==> src/rtl/stopwatch_ctrl.sv <==
// Stopwatch control stage: debounces the three push keys and sequences the
// timer chain (count enable, clear pulse, lap-freeze display path).
module stopwatch_ctrl #(
    parameter int DEB_CYCLES = 1_000_000,
    parameter int DIGITS     = 3
) (
    input  logic                clk,
    input  logic                aclr,
    input  logic                key_start_n,
    input  logic                key_lap_n,
    input  logic                key_clear_n,
    input  logic                tick,
    input  logic [4*DIGITS-1:0] bcd_in,
    output logic                cnt_en,
    output logic                cnt_clr,
    output logic [4*DIGITS-1:0] bcd_out,
    output logic                running,
    output logic                lap_active
);

    localparam int W  = 4 * DIGITS;
    localparam int CW = (DEB_CYCLES > 1) ? $clog2(DEB_CYCLES) : 1;
    localparam logic [CW-1:0] CNT_MAX = CW'(DEB_CYCLES - 1);

    typedef enum logic [1:0] {
        S_IDLE,
        S_RUN,
        S_LAP,
        S_PAUSE
    } state_t;

    // Key vector bit order: 0 = start, 1 = lap, 2 = clear
    logic [2:0]    keys;
    logic [2:0]    sync1_q;
    logic [2:0]    sync2_q;
    logic [2:0]    deb_q;
    logic [2:0]    deb_d;
    logic [2:0]    deb_prev_q;
    logic [2:0]    press_q;
    logic [CW-1:0] cnt_q [3];
    logic [CW-1:0] cnt_d [3];

    state_t        state_q;
    state_t        state_d;
    logic [W-1:0]  lap_q;
    logic [W-1:0]  lap_d;
    logic          clr_q;
    logic          clr_d;

    logic          ev_start;
    logic          ev_lap;
    logic          ev_clear;

    assign keys = {key_clear_n, key_lap_n, key_start_n};

    always_comb begin
        for (int i = 0; i < 3; i++) begin
            deb_d[i] = deb_q[i];
            cnt_d[i] = '0;
            if (sync2_q[i] != deb_q[i]) begin
                if (cnt_q[i] == CNT_MAX) begin
                    deb_d[i] = sync2_q[i];
                end else begin
                    cnt_d[i] = cnt_q[i] + CW'(1);
                end
            end
        end
    end

    always_ff @(posedge clk) begin
        if (aclr) begin
            sync1_q    <= 3'b111;
            sync2_q    <= 3'b111;
            deb_q      <= 3'b111;
            deb_prev_q <= 3'b111;
            press_q    <= 3'b000;
            for (int i = 0; i < 3; i++) begin
                cnt_q[i] <= '0;
            end
        end else begin
            sync1_q    <= keys;
            sync2_q    <= sync1_q;
            deb_q      <= deb_d;
            deb_prev_q <= deb_q;
            // Press only on the accepted 1->0 edge; release is silent
            press_q    <= deb_prev_q & ~deb_q;
            for (int i = 0; i < 3; i++) begin
                cnt_q[i] <= cnt_d[i];
            end
        end
    end

    assign ev_start = press_q[0];
    assign ev_lap   = press_q[1];
    assign ev_clear = press_q[2];

    // Priority clear > start > lap; a winner the state ignores drops all events
    always_comb begin
        state_d = state_q;
        lap_d   = lap_q;
        clr_d   = 1'b0;
        if (ev_clear) begin
            if (state_q == S_IDLE || state_q == S_PAUSE) begin
                state_d = S_IDLE;
                clr_d   = 1'b1;
            end
        end else if (ev_start) begin
            unique case (state_q)
                S_IDLE:  state_d = S_RUN;
                S_RUN:   state_d = S_PAUSE;
                S_LAP:   state_d = S_PAUSE;
                S_PAUSE: state_d = S_RUN;
                default: state_d = S_IDLE;
            endcase
        end else if (ev_lap) begin
            if (state_q == S_RUN) begin
                state_d = S_LAP;
                lap_d   = bcd_in;
            end else if (state_q == S_LAP) begin
                state_d = S_RUN;
            end
        end
    end

    always_ff @(posedge clk) begin
        if (aclr) begin
            state_q <= S_IDLE;
            lap_q   <= '0;
            clr_q   <= 1'b1;
        end else begin
            state_q <= state_d;
            lap_q   <= lap_d;
            clr_q   <= clr_d;
        end
    end

    assign running    = (state_q == S_RUN) || (state_q == S_LAP);
    assign lap_active = (state_q == S_LAP);
    assign cnt_en     = tick & running;
    assign cnt_clr    = clr_q;
    assign bcd_out    = lap_active ? lap_q : bcd_in;

endmodule

==> config.mk <==
export PLATFORM = asap7
export DESIGN_NAME = stopwatch_ctrl
export DESIGN_NICKNAME = d
export VERILOG_FILES = /design/src/rtl/stopwatch_ctrl.sv
export SDC_FILE = /design/constraint.sdc
export NUM_CORES = 1
export LEC_CHECK = 0
export BUFFER_PORTS_ARGS = -buffer_cell BUFx4_ASAP7_75t_R
export CAP_MARGIN = 20
export CORE_MARGIN = 1
export CORE_UTILIZATION = 35
export CORNER = TC
export DETAILED_ROUTE_END_ITERATION = 6
export SETUP_SLACK_MARGIN = 40.0
export SYNTH_ARGS = -nofsm -noshare
export SYNTH_HDL_FRONTEND = slang
export SYNTH_SLANG_ARGS = --single-unit
==> constraint.sdc <==
# times in ps, capacitances in fF
create_clock -name clk -period 611 [get_ports clk]
set_input_delay 30.55 -clock clk [delete_from_list [all_inputs] [get_ports clk]]
set_output_delay 30.55 -clock clk [all_outputs]
set_load 5 [all_outputs]
Yosys cells after proc, flatten, opt, wreduce, memory -nomap -nowiden
Memories as Yosys holds them, arrays and structs flattened.
Index checks and enable logic that the tools add are counted.
W data, S select, Z words.
- add/subtract/negate cells: 3
- equal/unequal tests: 10
- muxes and demuxes: 22
- bitwise gates (word level): 8
- reduce and logical (&&, ||, !) cells: 12
- operator list (kind ; number):
    $mux W20 ; 9
    $add A20 B1 Y20 const B ; 3
    $eq A20 B20 Y1 const B ; 3
    $mux W12 ; 1
    $mux W2 ; 6
    $reduce_and A2 Y1 ; 3
    $mux W1 ; 5
    $eq A2 B2 Y1 const B ; 2
    $pmux W2 S2 ; 1
    $reduce_and A4 Y1 ; 1
    $reduce_bool A4 Y1 ; 1
    $reduce_or A2 Y1 ; 2
    $and A3 B3 Y3 ; 1
    $ne A1 B1 Y1 ; 3
    $not A3 Y3 ; 1
    $or A1 B1 Y1 ; 3
    $reduce_and A3 Y1 ; 1
    $reduce_bool A3 Y1 ; 1
    $eq A2 B1 Y1 const B ; 1
    $logic_not A2 Y1 ; 1
    $logic_or A1 B1 Y1 ; 2
    $ne A2 B1 Y1 const B ; 1
    $not A1 Y1 ; 2
    $and A1 B1 Y1 ; 1
- register bits after elaboration: 30
- RAM bits: 60
- input bits: 18
- output and inout port bits: 16
- memories kept: 1
- memory list (name ; depth ; bits a word ; read ports ; clocked after Yosys merged registers in ; write ports ; RTL line ; source):
    cnt_q ; 3 ; 20 ; 3 ; 0 ; 3 ; 40 ; logic [CW-1:0] cnt_q [3];

Logic depth before layout (Yosys ltp)
Gate-level depths: netlist (run 1).
- word-level depth: 6
- gate-level depth with buffers: 6
- mapped depth without buffers: 4

Least setup slack after synthesis (run 1)
No wires, ideal clock.
- path type: reg2reg
- start: memory cnt_q[0][0] (netlist name)
- end: memory cnt_q[0][19] (netlist name)
- library setup time: 20.2 ps
- data arrival time: 240.9 ps
- required time: 590.8 ps
- slack: 349.9 ps
- cell stages (with the launch flop): 7
- path buffers: 2
- clock period less this slack: 261.1 ps
- cells stage by stage: DFFHQNx1 -> OR5x1 -> BUFx6f -> OR3x2 -> BUFx6f -> OAI21x1 -> AND3x2
- RTL lines (item ; RTL line):
    from (decl) ; 40

Final worst setup path (run 1)
- start: register state_q[1]
- end: output bcd_out[9]
- word-level cells in the longest chain between the ends: 2
- RTL lines (item ; RTL line ; source):
    from (decl) ; 43 ; state_t state_q;
    from (signal assigned) ; 131 ; state_q <= state_d;
    $eq A2 B2 Y1 ; 138 ; assign lap_active = (state_q == S_LAP);
    $mux W12 ; 141 ; assign bcd_out = lap_active ? lap_q : bcd_in;
    to (decl) ; 16 ; output logic [4*DIGITS-1:0] bcd_out,
No other way between the ends.

==> results.yml, run 1 <==
status:
  status: "complete, no violations"
synthesis:
  ys_seq_area_share_pct: 42.4
  synth.top_cells.by_area: "DFFHQNx1 42%, NAND2x1 7.8%, OA211x2 4.9%"
  synth_top_area_cell: "DFFHQNx1"
  yosys.area_share.simple_pct: 33.4
  synthAdderAreaFrac_pct: 0
  synth-xor-area-share_pct: 2.59
  yosys.area.top_type_share_pct: 42.4
  yosys_warnings: 2
  netlist_area_um2: 61.9
  synth_comb_area_leader: "simple AND/OR/NAND/NOR gates"
  synth-seq-cells: 90
  avgSynthCellArea_um2: 0.138
  synthCells: 448
  synth_nets: 466
  synth_compound_gate_area_share_pct: 16.5
  ys_types: 29
global_route:
  grt_pass1_wl_um: 1640
  grt.total_usage_pct: 5.28
  grt_max_degree: 27
  grt_pass1_vias: 3771
  grt_overflow: 0
min_path:
  hold_class: "primary input to register"
  holdPathStages: 3
  min_from: "aclr"
  holdPathEnd: "sync1_q[0]"
power:
  power_density_nw_per_um2: 4130
  ir_drop_mv: 1.39
  leakage_uw: 0.0606
worst_setup_path:
  worstPathRequired_ps: 580
  critPathKind: "register to output port"
  arrival_ps: 363
  startpoint_type: "register"
  rrSetupSlack_ps: 305
  r2r-end: "cnt_q[0][34]"
  worst_r2r_startpoint: "cnt_q[0][20]"
  reg2reg_depth: 4
  critPathMaxFanout: 25
  endpoint_kind: "output port"
sta:
  worst_slew_pin_slew_ps: 213
  final_hold_viol_count: 0
  slew_violations: 0
  min_period_ps: 394
  slew_headroom_pct: 33.3
  timing.fmax_ghz: 2.54
  finalCritPeriodShare_pct: 64.4
  tns_ps: 0
  rsz0062_at_grt: "false"
  finalClockSkew_ps: 5.15
  finalSetupViolCount: 0
drt:
  postRouteAntennaNets: 0
  routed_wl_um: 960
  drt_pass1_iterations: 2
  vias_per_cell: 6.60
  dr.first_iter.drc_count: 79
  wl_per_cell_um: 1.62
  drc: 0
  vias: 3914
clocking:
  cts_buffer_depth: 2
  clk_latency_ps: 66
  cts_buffers: 9
  cts_tree: "built"
  cts_resized: 0
  cts_sinks: 90
  cts-root-buf: "BUFx4"
  cts_setup_buffers: 0
  cts_max_level: 3
  path_clk_slew_ps: 27
die:
  fp.dieW_um: 15.3
  core_um2: 171
  die_area_um2: 234
  ios: 34
  std_cell_rows: 48
  initial_utilization_pct: 36.1
  dieHeight_um: 15.3
finish:
  nets: 510
  areaGrowthSynthToFinish_pct: 12.0
  drive_gt1_share_pct: 33.2
  final_common_cell: "DFFHQNx1"
  fin_area_um2: 69.3
  final_cell_mix: "90 x DFFHQNx1, 55 x NAND2x1, 42 x BUFx4, 32 x OR3x1, 31 x INVx1"
  antenna_cells: 0
place:
  post_dp_cell_area_um2: 66.2
  gp_congestion: 0.522
  place_hpwl_um: 681
  io_buffers: 33
flow_run:
  drv_cap: 0
==> where the power goes <==
part	internal, uW	leakage, uW	switching (uW)
clock	35.8	0.00181	61.9
combinational	8.05	0.0391	6.46
sequential	174	0.0197	0.620
==> cell usage after synthesis <==
library cell / number
OR2x2: 19
AND5x1: 4
AND3x1: 29
AO22x1: 1
AND3x2: 11
OR3x2: 1
OA31x2: 5
OR2x6: 1
OAI21x1: 21
OR3x1: 32
BUFx2: 10
INVx1: 31
AO21x1: 16
XOR2x2: 8
OR5x1: 8
OA21x2: 2
BUFx6f: 7
NOR2x1: 23
DFFHQNx1: 90
AND4x1: 3
AND2x4: 3
OA211x2: 26
AO31x2: 8
OR4x1: 14
XNOR2x2: 2
AND2x2: 12
NOR3x1: 5
NAND2x1: 55
BUFx3: 1
==> final cells by class <==
class                      instances  area [um2]
clock inverter                     5       0.671
fill                             796         102
tap                               96        2.80
clock buffer                      11        1.11
inverter                          31        1.36
timing repair buffer              51        4.68
sequential                        90        26.2
multi-input combinational        309        32.4
==> state kept, by name, summed over array words and instances, names as in the netlist <==
register and count:
lap_q 12, sync2_q 3, cnt_clr 1, deb_prev_q 3, cnt_q 60, press_q 3
deb_q 3, sync1_q 3, state_q 2
==> worst max-delay path, stage by stage (launching register included) <==
cell	delay, ps
DFFHQNx1	73
INVx1	26
NAND2x1	101
NOR2x1	30
AO21x1	28
BUFx4	32
==> metrics by stage <==
step           std cells  setup slack [ps]  hold WS (ps)  total power, uW  util [%]
6_report             593               217          13.9              286      40.4
4_1_cts              584               216         0.191              288      40.0
3_5_place_dp         559               293          46.2              195      38.6
5_1_grt              593               192          10.2              294      40.4
3_3_place_gp         559               297          46.7              195      38.6
2_1_floorplan        448               350          40.7              189         -
==> layer usage <==
| layer | part of all wire (%) | routed length (um) | track usage, % | vias to the layer above |
|---|---|---|---|---|
| M4 | 6.9 | 66 | 2.14 | 23 |
| M6 | 0 | 0 | 0 | 0 |
| M5 | 2.1 | 20 | 1.46 | 0 |
| M7 | 0 | 0 | 0 | - |
| M2 | 44 | 420 | 12.2 | 2117 |
| M3 | 47 | 453 | 10.0 | 121 |
| M1 | - | - | - | 1653 |
==> worst max-delay path by stage <==
| stage | start | endpoint | slack (ps) | cells past startpoint |
|---|---|---|---|---|
| final | state_q[1] | bcd_out[9] | 217 | 5 |
| after global routing | state_q[1] | bcd_out[6] | 192 | 5 |
| after CTS | state_q[1] | bcd_out[9] | 216 | 5 |
| after detailed placement | state_q[1] | bcd_out[9] | 293 | 5 |
| after global placement | state_q[1] | bcd_out[6] | 297 | 5 |
| after floorplan | cnt_q[0][0] | cnt_q[0][19] | 350 | 6 |
==> cell families after synthesis <==
kind of cell    after synthesis
xor+xnor                     10
compound gates               79
buf+inv                      49
flops                        90
simple gates                220
==> timing repair <==
action | in CTS | in global routing
endpoints found under the setup margin | 0 | 0
hold buffers | 9 | 9
hold endpoints to repair | 6 | 9
No activity file was read; power rests on OpenSTA's default activity.
==> run 2, diff against run 1 <==
--- a/config.mk
+++ b/config.mk
@@ -5,6 +5,7 @@
 export SDC_FILE = /design/constraint.sdc
 export NUM_CORES = 1
 export LEC_CHECK = 0
+export ABC_AREA = 1
 export BUFFER_PORTS_ARGS = -buffer_cell BUFx4_ASAP7_75t_R
 export CAP_MARGIN = 20
 export CORE_MARGIN = 1
==> constraint.sdc (replaced) <==
# times in ps, capacitances in fF
create_clock -name clk -period 350 [get_ports clk]
set_input_delay 17.5 -clock clk [delete_from_list [all_inputs] [get_ports clk]]
set_output_delay 17.5 -clock clk [all_outputs]
set_load 5 [all_outputs]
==> run 2 against run 1 <==
Net effect: clock power grew to 2.6 times the previous value; synthesized cell count up 26%; first-iteration DRC count down 20%; worst hold slack worse by 5.6 ps; wire length rose by 9.0%; cell area grew 21%; clock skew down 0.80 ps; sequential power increased by 75%; non-clock buffer count increased by 21; combinational power rose by 120%; global-route usage is 0.057 points lower; core utilization is 0.15 points higher; largest power group unchanged.
==> results.yml, run 2 <==
status:
  status: "complete, no violations"
power:
  clkPwrFrac_pct: 42.7
  leakage_uw: 0.0702
  p_comb_share_pct: 5.5
  ir_drop_mv: 2.45
  p_int_uw: 460
  p_seq_share_pct: 51.8
  p_switching_uw: 127
  switching_share_pct: 21.7
  power_density_nw_per_um2: 7020
die:
  dieHeight_um: 16.5
  fp.dieW_um: 16.5
  ios: 34
  initial_utilization_pct: 35.5
  core_um2: 206
  die_area_um2: 271
  std_cell_rows: 53
sta:
  finalClockSkew_ps: 4.35
  worst_slew_pin_slew_ps: 111
  timing.fmax_ghz: 3.37
  finalCritPeriodShare_pct: 84.7
  final_hold_viol_count: 0
  min_period_ps: 296
  slew_violations: 0
  slew_headroom_pct: 65.2
  finalSetupViolCount: 0
  rsz0062_at_grt: "false"
  tns_ps: 0
  worst_slack_ps: 53.7
clocking:
  cts_buffers: 9
  cts_tree: "built"
  path_clk_slew_ps: 28
  clk_latency_ps: 67
  cts_sinks: 90
  cts_max_level: 3
  cts-root-buf: "BUFx4"
  cts_buffer_depth: 2
synthesis:
  yosys_warnings: 2
  synth_commonest_cells: "90 x DFFHQNx1, 90 x NOR2x1, 83 x INVx1, 56 x NAND2x1, 40 x AOI21x1"
  synth-seq-cells: 90
  synthCells: 564
  synth.top_cells.by_area: "DFFHQNx1 36%, NOR2x1 11%, NAND2x1 6.7%"
  avgSynthCellArea_um2: 0.130
  synth_nets: 582
  synth_ff_type: "DFFHQNx1"
  netlist_area_um2: 73.2
  yosys.area.top_type_share_pct: 35.9
  ys_seq_area_share_pct: 35.9
  postSynth.asyncResetShare_pct: 0
  synth_top_area_cell: "DFFHQNx1"
  ys_types: 31
drt:
  vias: 4285
  drt_pass1_iterations: 3
  routed_wl_um: 1050
  dr.first_iter.drc_count: 63
  wl_per_cell_um: 1.41
  vias_per_cell: 5.76
  postRouteAntennaNets: 0
  drc: 0
global_route:
  grt_pass1_vias: 4444
  m2_usage_pct: 11.0
  m3_usage_pct: 10.9
  m4_usage_pct: 1.68
  grt_max_degree: 25
  grt_overflow: 0
  grt_pass1_wl_um: 1870
  grt.total_usage_pct: 5.22
  grt.busiest_layer: "M2"
worst_setup_path:
  rrSetupSlack_ps: 63
  startpoint: "state_q[0]"
  r2r-end: "lap_q[9]"
  critPathKind: "register to output port"
  worstPathRequired_ps: 333
  reg2reg_depth: 7
  critPathMaxFanout: 5
  worst_r2r_startpoint: "state_q[0]"
  arrival_ps: 279
  startpoint_type: "register"
  endpoint_kind: "output port"
  crit_path_end: "cnt_en"
finish:
  nets: 652
  drive_gt1_share_pct: 27.9
  areaGrowthSynthToFinish_pct: 14.4
  final_cell_mix: "90 x NOR2x1, 90 x DFFHQNx1, 82 x INVx1, 56 x NAND2x1, 42 x BUFx4"
  fill_cells: 995
  antenna_cells: 0
  largest_reg_flops: 60
  top_regs: "cnt_q (60), lap_q (12)"
  regMostFlops: "cnt_q"
place:
  pre_cts_ws_ps: 73.3
  io_buffers: 33
  place_hpwl_um: 764
  gp_congestion: 0.530
flow_run:
  drv_cap: 0
min_path:
  hold_class: "primary input to register"
run 2: cell types whose count changed after synthesis, moves of 17 or more:
| cell | previous run | this run |
|---|---|---|
| NOR2x1 | 23 | 90 |
| NAND3x1 | 0 | 24 |
| OR3x1 | 32 | 5 |
| OA211x2 | 26 | 2 |
| AND3x1 | 29 | 12 |
| AOI21x1 | 0 | 40 |
| INVx1 | 31 | 83 |
run 2: how the worst min path moves through the flow:
| stage | endpoint | from | slack (ps) | cells after the start |
|---|---|---|---|---|
| global route | lap_q[6] | bcd_in[6] | 4 | 5 |
| detailed placement | sync2_q[2] | sync1_q[2] | 46 | 1 |
| global placement | sync2_q[2] | sync1_q[2] | 46 | 1 |
| CTS | lap_q[6] | bcd_in[6] | 5 | 5 |
| finish | lap_q[6] | bcd_in[6] | 8 | 5 |
| floorplan | lap_q[0] | bcd_in[0] | 22 | 2 |
run 2: routing by layer:
metal  share of wire, %  routed length (um)
M2                   41                 430
M6                    0                   0
M4                  3.7                  39
M3                   52                 539
M7                    0                   0
M5                  3.4                  36
run 2: cell type report:
| class | count | area, um2 | area share [%] |
|---|---|---|---|
| multi-input cells | 372 | 41.3 | 49.4 |
| flip-flops and latches | 90 | 26.2 | 31.4 |
| repair buffers | 72 | 6.42 | 7.67 |
| inverters | 89 | 4.05 | 4.84 |
| well taps | 106 | 3.09 | 3.69 |
| clock buffers | 13 | 2.35 | 2.80 |
| clock inverters | 2 | 0.219 | 0.261 |
run 2: cells by family after synthesis:
logic type | share of synthesized area, %
flops | 35.9
simple gates | 34.0
compound gates | 15.9
buf+inv | 7.85
xor+xnor | 6.36
run 2: power by group through the flow:
stage          logic [uW]  clock network, uW  registers, uW
2_1_floorplan        16.8                  0            317
3_3_place_gp         26.3                  0            317
3_5_place_dp         26.4                  0            317
4_1_cts              32.6                256            304
5_1_grt              33.8                265            304
6_report             32.3                251            304
run 2: critical path: stages (launching register included):
cell	delay, ps
DFFHQNx1	75
INVx1	25
NAND2x1	34
NAND2x2	23
AND2x2	25
BUFx4	30
run 2: metrics by stage:
stage | util (%) | total power [uW] | area, um2 | hold slack, ps | cells
global placement | 37.9 | 344 | 78.2 | 45.9 | 692
floorplan | - | 334 | 73.2 | 22.2 | 564
detailed placement | 37.9 | 344 | 78.2 | 46.3 | 692
CTS | 40.6 | 592 | 83.7 | 5.46 | 744
global route | 40.6 | 602 | 83.7 | 4.41 | 744
finish | 40.6 | 587 | 83.7 | 8.30 | 744
run 2: what timing repair did:
action,in CTS,in global routing
cloned,1,0
pin swaps,1,0
hold buffers,33,0
endpoints found under the setup margin,14,3
hold endpoints to repair,26,0
setup buffers,3,0
resized for setup,1,1
==> run 3, diff against run 2 <==
==> constraint.sdc (replaced) <==
# times in ps, capacitances in fF
create_clock -name clk -period 245 [get_ports clk]
set_input_delay 12.25 -clock clk [delete_from_list [all_inputs] [get_ports clk]]
set_output_delay 12.25 -clock clk [all_outputs]
set_load 5 [all_outputs]
==> run 3 against run 2 <==
Net effect: the flow now finishes with violations (negative setup slack); register-to-register slack got worse by 55 ps; die area unchanged; combinational power increased by 80%; wire length increased by 17%; clock power increased by 38%; global-route usage increased by 0.71 points; worst setup slack got worse by 80 ps; worst hold slack got worse by 5.0 ps; core utilization increased by 8.1 points; via count increased by 16%; flip-flop and latch count unchanged; final cell count increased by 19%; critical endpoint is now bcd_out[1]; largest cell class unchanged.
==> results.yml, run 3 (synthesized netlist as in run 2, its figures left out) <==
status:
  status: "finished, violations left"
  violations: "negative setup slack"
place:
  io_buffers: 33
  place_hpwl_um: 862
  gp_congestion: 0.554
finish:
  nets: 792
  final_common_cell: "BUFx3"
  antenna_cells: 0
  final_cell_mix: "111 x BUFx3, 90 x DFFHQNx1, 74 x INVx1, 64 x NOR2x1, 48 x NAND2x1"
  top_regs: "cnt_q (60), lap_q (12)"
  fill_cells: 979
  largest_reg_flops: 60
  final_util_pct: 48.7
  areaGrowthSynthToFinish_pct: 37.3
  drive_gt1_share_pct: 46.9
  regMostFlops: "cnt_q"
clocking:
  clk_latency_ps: 67
  cts_max_level: 3
  cts_tree: "built"
  cts_buffers: 9
  path_clk_slew_ps: 29
  cts_buffer_depth: 2
  cts-root-buf: "BUFx4"
  cts_sinks: 90
drt:
  postRouteAntennaNets: 0
  drt_pass1_iterations: 2
  vias: 4954
  dr.first_iter.drc_count: 89
  vias_per_cell: 5.60
  routed_wl_um: 1220
  wl_per_cell_um: 1.38
  drc: 0
die:
  die_area_um2: 271
  dieHeight_um: 16.5
  initial_utilization_pct: 35.5
  std_cell_rows: 53
  ios: 34
  core_um2: 206
  fp.dieW_um: 16.5
sta:
  final_hold_viol_count: 0
  worst_slack_ps: -26.6
  worst_slew_pin_slew_ps: 50.5
  slew_headroom_pct: 84.2
  min_period_ps: 272
  finalCritPeriodShare_pct: 111
  rsz0062_at_grt: "true"
  slew_violations: 0
  timing.fmax_ghz: 3.68
  finalSetupViolCount: 13
  finalClockSkew_ps: 4.58
  tns_ps: -292
worst_setup_path:
  worstPathRequired_ps: 233
  critPathMaxFanout: 8
  critPathSlowestCell: "DFFHQNx1"
  endpoint_kind: "output port"
  startpoint_type: "register"
  arrival_ps: 259
  slowest_delay_ps: 62
  critPathKind: "register to output port"
  crit_chain: "INVx2, NAND2x2, BUFx6f, NOR2x1, AO21x1, BUFx6f"
  crit_top_cell: "BUFx6f"
power:
  ir_drop_mv: 4.26
  p_seq_share_pct: 51.7
  p_switching_uw: 194
  switching_share_pct: 23.1
  clkPwrFrac_pct: 41.4
  leakage_uw: 0.106
  p_comb_share_pct: 6.9
  power_density_nw_per_um2: 8360
  p_int_uw: 645
global_route:
  grt_pass1_vias: 5087
  grt_overflow: 0
  grt_pass1_wl_um: 2110
  grt.total_usage_pct: 5.93
  grt_max_degree: 17
min_path:
  hold_class: "primary input to register"
flow_run:
  drv_cap: 0
-- run 3: cell count changes in the layout (fill, tap and decap cells not counted), sizes merged --
cell | before | now
BUF | 85 | 226
CKINVDC | 0 | 2
INV | 91 | 90
NAND2 | 68 | 67
-- run 3: routing by layer --
metal	global-route usage (%)	vias to the layer above	wire [um]
M1	-	2176	-
M2	12.1	2650	487
M3	13.1	86	653
M4	1.06	42	35
M5	2.47	0	42
M6	0	0	0
M7	0	-	0
-- run 3: through the flow --
| step | instance area [um2] | setup slack [ps] | hold slack, ps | total power [uW] | std cells |
|---|---|---|---|---|---|
| after global routing | 100 | -38.6 | 0.317 | 860 | 885 |
| after CTS | 97.7 | -25.3 | 0.560 | 840 | 868 |
| after floorplan | 73.8 | -7.30 | 16.8 | 477 | 564 |
| after detailed placement | 84.7 | 4.73 | 43.9 | 493 | 756 |
| after global placement | 84.7 | 7.71 | 43.4 | 493 | 756 |
| final | 100 | -26.6 | 3.31 | 839 | 885 |
-- run 3: final cells by class --
cell class / count / area, um2 / area share [%]
Clock buffer: 13 / 2.11 / 2.10
Clock inverter: 3 / 0.773 / 0.769
Inverter: 89 / 4.20 / 4.18
Multi-Input combinational cell: 371 / 43.4 / 43.2
Sequential cell: 90 / 26.2 / 26.1
Tap cell: 106 / 3.09 / 3.08
Timing Repair Buffer: 213 / 20.6 / 20.5
-- run 3: path summary, 6_finish.rpt --
| kind | endpoint | cells after the start | slack (ps) | start |
|---|---|---|---|---|
| worst max register to register | state_q[1] | 9 | 8 | state_q[1] |
| worst min register to register | sync2_q[2] | 1 | 43 | sync1_q[2] |
| worst max-delay path | bcd_out[1] | 6 | -27 | state_q[1] |
| worst min-delay path | lap_q[6] | 5 | 3 | bcd_in[6] |
-- run 3: worst max-delay path, delay by kind of cell, from the launching register on --
kind	cells	cell delay [ps]
buf+inv	3	65
compound gates	1	27
simple gates	2	35
flops	1	62
-- run 3: power by group through the flow --
stage	clock network [uW]	registers [uW]	logic (uW)
after floorplan	0	453	24.0
after global placement	0	453	40.3
after detailed placement	0	453	40.4
after CTS	351	434	55.0
after global routing	366	434	60.6
final	347	434	58.2
-- run 3: repair_timing --
item,4_1_cts,5_1_grt
setup endpoints to repair,85,91
setup buffers,58,9
hold buffers,35,8
gates resized for setup,60,25
cloned,3,0
pin swaps,36,28
hold endpoints to repair,23,8
